### config.mk
export PLATFORM = ihp-sg13g2
export DESIGN_NAME = ram_dual_port_flat
export DESIGN_NICKNAME = d
export VERILOG_FILES = /design/src/rtl/ram_dual_port_if.sv /design/src/rtl/ram_dual_port.sv /design/src/flat_wrapper.sv
export SDC_FILE = /design/constraint.sdc
export NUM_CORES = 1
export LEC_CHECK = 0
export BUFFER_PORTS_ARGS = -buffer_cell sg13g2_buf_2
export CAP_MARGIN = 20
export CORE_MARGIN = 35
export CORE_UTILIZATION = 55
export CTS_CLUSTER_SIZE = 8
export DETAILED_ROUTE_END_ITERATION = 12
export HOLD_SLACK_MARGIN = 0.15
export PLACE_DENSITY = 0.84
export SLEW_MARGIN = 20
export SYNTH_ARGS = -nofsm -noshare
export SYNTH_HDL_FRONTEND = slang
export SYNTH_SLANG_ARGS = --single-unit
### constraint.sdc
create_clock -name clk -period 3.8 [get_ports clk]
set_clock_uncertainty 0.1 [all_clocks]
set_input_delay 0.19 -clock clk [delete_from_list [all_inputs] [get_ports clk]]
set_output_delay 0.19 -clock clk [all_outputs]
set_load 0.05 [all_outputs]
### src/rtl/ram_dual_port_if.sv
// Signal bundle for the two ports of ram_dual_port.
// The master drives addresses, write data and write enables; the slave returns the registered read data.
interface ram_dual_port_if #(
    parameter int DATA_WIDTH = 8,
    parameter int ADDR_WIDTH = 6
);
    logic [DATA_WIDTH-1:0] data1;
    logic [ADDR_WIDTH-1:0] adr1;
    logic                  we1;
    logic [DATA_WIDTH-1:0] q1;
    logic [DATA_WIDTH-1:0] data2;
    logic [ADDR_WIDTH-1:0] adr2;
    logic                  we2;
    logic [DATA_WIDTH-1:0] q2;

    modport master (
        output data1, adr1, we1, data2, adr2, we2,
        input  q1, q2
    );

    modport slave (
        input  data1, adr1, we1, data2, adr2, we2,
        output q1, q2
    );
endinterface

### src/rtl/ram_dual_port.sv
// True dual-port synchronous RAM with registered read data on both ports.
// Reads return the old contents on a same-address collision, and port 1 wins a double write.
module ram_dual_port #(
    parameter int DATA_WIDTH = 8,
    parameter int ADDR_WIDTH = 6
) (
    input  logic            clk,
    input  logic            rst,
    ram_dual_port_if.slave  bus
);
    localparam int DEPTH = 2 ** ADDR_WIDTH;

    logic [DATA_WIDTH-1:0] mem [DEPTH];
    logic [DATA_WIDTH-1:0] q1_q, q1_d;
    logic [DATA_WIDTH-1:0] q2_q, q2_d;

    // Storage is never reset. Port 2 is written first so that port 1's later
    // assignment to the same address takes effect.
    always_ff @(posedge clk) begin
        if (!rst) begin
            if (bus.we2) mem[bus.adr2] <= bus.data2;
            if (bus.we1) mem[bus.adr1] <= bus.data1;
        end
    end

    always_comb begin
        q1_d = q1_q;
        q2_d = q2_q;
        if (!bus.we1) q1_d = mem[bus.adr1];
        if (!bus.we2) q2_d = mem[bus.adr2];
    end

    always_ff @(posedge clk or posedge rst) begin
        if (rst) begin
            q1_q <= '0;
            q2_q <= '0;
        end else begin
            q1_q <= q1_d;
            q2_q <= q2_d;
        end
    end

    assign bus.q1 = q1_q;
    assign bus.q2 = q2_q;
endmodule

### src/flat_wrapper.sv
// flat-port wrapper written by rule: the top's interface ports become plain ports
module ram_dual_port_flat 
#(
    parameter int DATA_WIDTH = 8,
    parameter int ADDR_WIDTH = 6
)
  (clk, rst, bus_data1, bus_adr1, bus_we1, bus_data2, bus_adr2, bus_we2, bus_q1, bus_q2);
  ram_dual_port_if #(.DATA_WIDTH(DATA_WIDTH), .ADDR_WIDTH(ADDR_WIDTH)) bus_i ();
  input  logic clk;
  input  logic rst;
  input wire logic [$bits(bus_i.data1)-1:0] bus_data1;
  input wire logic [$bits(bus_i.adr1)-1:0] bus_adr1;
  input wire logic [$bits(bus_i.we1)-1:0] bus_we1;
  input wire logic [$bits(bus_i.data2)-1:0] bus_data2;
  input wire logic [$bits(bus_i.adr2)-1:0] bus_adr2;
  input wire logic [$bits(bus_i.we2)-1:0] bus_we2;
  output wire logic [$bits(bus_i.q1)-1:0] bus_q1;
  output wire logic [$bits(bus_i.q2)-1:0] bus_q2;
  assign bus_i.data1 = bus_data1;
  assign bus_i.adr1 = bus_adr1;
  assign bus_i.we1 = bus_we1;
  assign bus_i.data2 = bus_data2;
  assign bus_i.adr2 = bus_adr2;
  assign bus_i.we2 = bus_we2;
  assign bus_q1 = bus_i.q1;
  assign bus_q2 = bus_i.q2;
  ram_dual_port #(.DATA_WIDTH(DATA_WIDTH), .ADDR_WIDTH(ADDR_WIDTH)) u_core (.clk(clk), .rst(rst), .bus(bus_i));
endmodule
==> qor.csv <==
metric,value,unit
status,"finished, violations left",
violations,fanout limit,
period_share,66.19,%
synth_xor_area_share,0,%
dieWidth,418.1,um
synth_compound_area_share,9.230,%
required,3.92,ns
peakVddDrop,4.955,mV
drive_gt1_share,6.442,%
synth_comb_area_leader,multiplexers,
area_growth,7.505,%
first_global_vias,28758,
grt_max_degree,17,
rsz0062_at_grt,no,
period_needed,2.515,ns
synth_top_area_cell,dfrbpq_1,
io-pin-count,48,
wl_metal4,21.76,mm
maxSlewViolCount,0,
synthTopCellsByArea,"dfrbpq_1 39%, mux2_1 30%, mux4_1 5.0%",
syn_avg_cell_area,20.60,um2
ys_ff_latch,528,
clock_latency,0.35,ns
chipHeight,418.1,um
drcViolationCount,0,
htree_levels,4,
vias,30053,
first_pass_iters,5,
wl_per_cell,47.22,um
final_cell_mix,"1109 x mux2_1, 528 x dfrbpq_1, 512 x tiehi",
relSlewSlack,63.16,%
yosys_warnings,1,
clkSinkCount,528,
p_leak,3500,nW
powerDensity,238.3,nW/um2
cp_max_fo,8,
drv_fanout,1,
syn_area,66650,um2
gr-usage-all-layers,12.96,%
rows,91,
io_buffers,47,
final.setup.tns,0,ns
hold_violations,0,
synthMuxAreaShare,35.22,%
tightest_slew,0.9238,ns
n_antenna_cell,0,
routabilityCongestion,0.6249,
startpoint_type,input pin,
yosys_most_used_dff,dfrbpq_1,
dpl.hpwl,138.2,mm
detail-route-antenna-nets,0,
cts_buffers,83,
max_cap_violations,0,
end_kind,flip-flop,
layout.nets,3870,
ctsResizeCount,0,
yosysTopAreaCellShare,38.81,%
cts_setup_buffers,0,
grt_antenna_before_repair,0,
power.total,17.08,mW
setup_viol,0,
final_common_cell,mux2_1,
initial_core_util,55.68,%
wl_metal2,73.71,mm
ys_seq_area_share,38.81,%
cts_tree,built,
drt_iter0_drc,3471,
clock-root-buffer,buf_16,
core_area,119700,um2
grt.overflow.total,0,
fmax,0.3976,GHz
hp-class,input pin to flip-flop,
ys_types,37,
synthSimpleGateAreaFrac,6.289,%
netlist_instances,3235,
taps,0,
finish.utilization,59.86,%
grt_pass1_wl,254.3,mm
critPathKind,input pin to flip-flop,
wl,181.8,mm
clockBufferDepth,3,
cp_data_arrival_time,2.64,ns
path_clk_slew,0.03,ns
die_area,174800,um2
metal3_wirelength,81.52,mm
vias_per_cell,7.806,
[registers in the layout, summed over array words and instances, names as in the netlist]
name and cells:
u_core.mem 512, u_core.bus.q1 8, u_core.bus.q2 8
[Yosys cell counts (2+ instances only)]
| cell | number |
|---|---|
| mux2_1 | 1109 |
| dfrbpq_1 | 528 |
| a22oi_1 | 180 |
| buf_4 | 131 |
| a21oi_1 | 128 |
| o21ai_1 | 125 |
| buf_8 | 110 |
| buf_2 | 108 |
| a221oi_1 | 102 |
| buf_1 | 96 |
| nand2_1 | 91 |
| mux4_1 | 88 |
| nor2_1 | 83 |
| nor2b_1 | 55 |
| nor2_2 | 51 |
| nand3_1 | 42 |
| a21o_1 | 31 |
| and2_1 | 24 |
| nand2b_1 | 23 |
| inv_1 | 21 |
| or2_1 | 19 |
| buf_16 | 13 |
| nand2_2 | 13 |
| and4_1 | 10 |
| nor2b_2 | 10 |
| and3_1 | 7 |
| nand4_1 | 6 |
| nor4_2 | 6 |
| nor3_2 | 5 |
| nor4_1 | 5 |
| inv_4 | 4 |
| nand3b_1 | 3 |
| a21oi_2 | 2 |
| and2_2 | 2 |
| inv_2 | 2 |
[per-stage QoR]
stage | setup slack [ns] | hold slack [ns] | area [um2] | std cells
2_1_floorplan | 2.366 | 0.2546 | 70360 | 3746
3_3_place_gp | 0.9830 | 0.2499 | 66930 | 3733
3_5_place_dp | 1.096 | 0.2462 | 66930 | 3733
4_1_cts | 1.447 | 0.1620 | 71650 | 3850
5_1_grt | 1.334 | 0.1746 | 71650 | 3850
6_report | 1.285 | 0.2286 | 71650 | 3850
[layer usage]
| metal | GRT usage [%] | part of all wire [%] | vias to the layer above |
|---|---|---|---|
| Metal5 | 0.8411 | 2.7 | - |
| Metal4 | 2.164 | 12 | 322 |
| Metal3 | 21.54 | 45 | 2684 |
| Metal2 | 27.96 | 41 | 13972 |
| Metal1 | - | - | 13075 |
[worst max-delay path: stages]
cell and delay [ns]:
buf_2 0.11, buf_1 0.23, nor2_1 0.40, nand3_1 0.71, nor2_1 0.71, mux2_1 0.28
[cell type report]
cell class              instances  area (um2)
clock buffers                  97        4400
fillers                      5757       48050
inverters                      28       190.5
multi-input cells            2220       33820
flip-flops and latches        528       25870
tie cells                     512        3716
repair buffers                465        3656
[repair_timing]
item | 4_1_cts | 5_1_grt
setup endpoints to repair | 0 | 0
hold endpoints to repair | 88 | 0
hold buffers | 20 | 0
[kinds of logic after synthesis]
| kind of cell | after synthesis |
|---|---|
| AOI/OAI and AO/OA | 568 |
| buffers and inverters | 486 |
| DFF | 528 |
| muxes | 1197 |
| other | 1 |
| and+or+nand+nor | 455 |
[path summary, 6_finish.rpt]
path	from	slack [ns]	to	depth (start not counted)
max in group asynchronous	rst	2.74	u_core.bus.q1[4]	4
setup / recovery	bus_adr1[2]	1.28	u_core.mem[41][1]	6
hold reg to reg	u_core.bus.q2[2]	0.25	u_core.bus.q2[2]	2
min in group asynchronous	rst	0.50	u_core.bus.q1[1]	3
setup reg to reg	u_core.mem[16][0]	2.33	u_core.bus.q1[0]	6
hold / removal	bus_adr2[5]	0.23	u_core.mem[33][4]	6
[report_power, final]
part | internal (mW) | total (mW) | switching, mW
Sequential | 8.63 | 9.23 | 0.607
Clock | 3.70 | 5.56 | 1.85
Combinational | 1.23 | 2.28 | 1.05
Total | 13.6 | 17.1 | 3.51
Note: power is estimated with default switching activity, not from simulation.
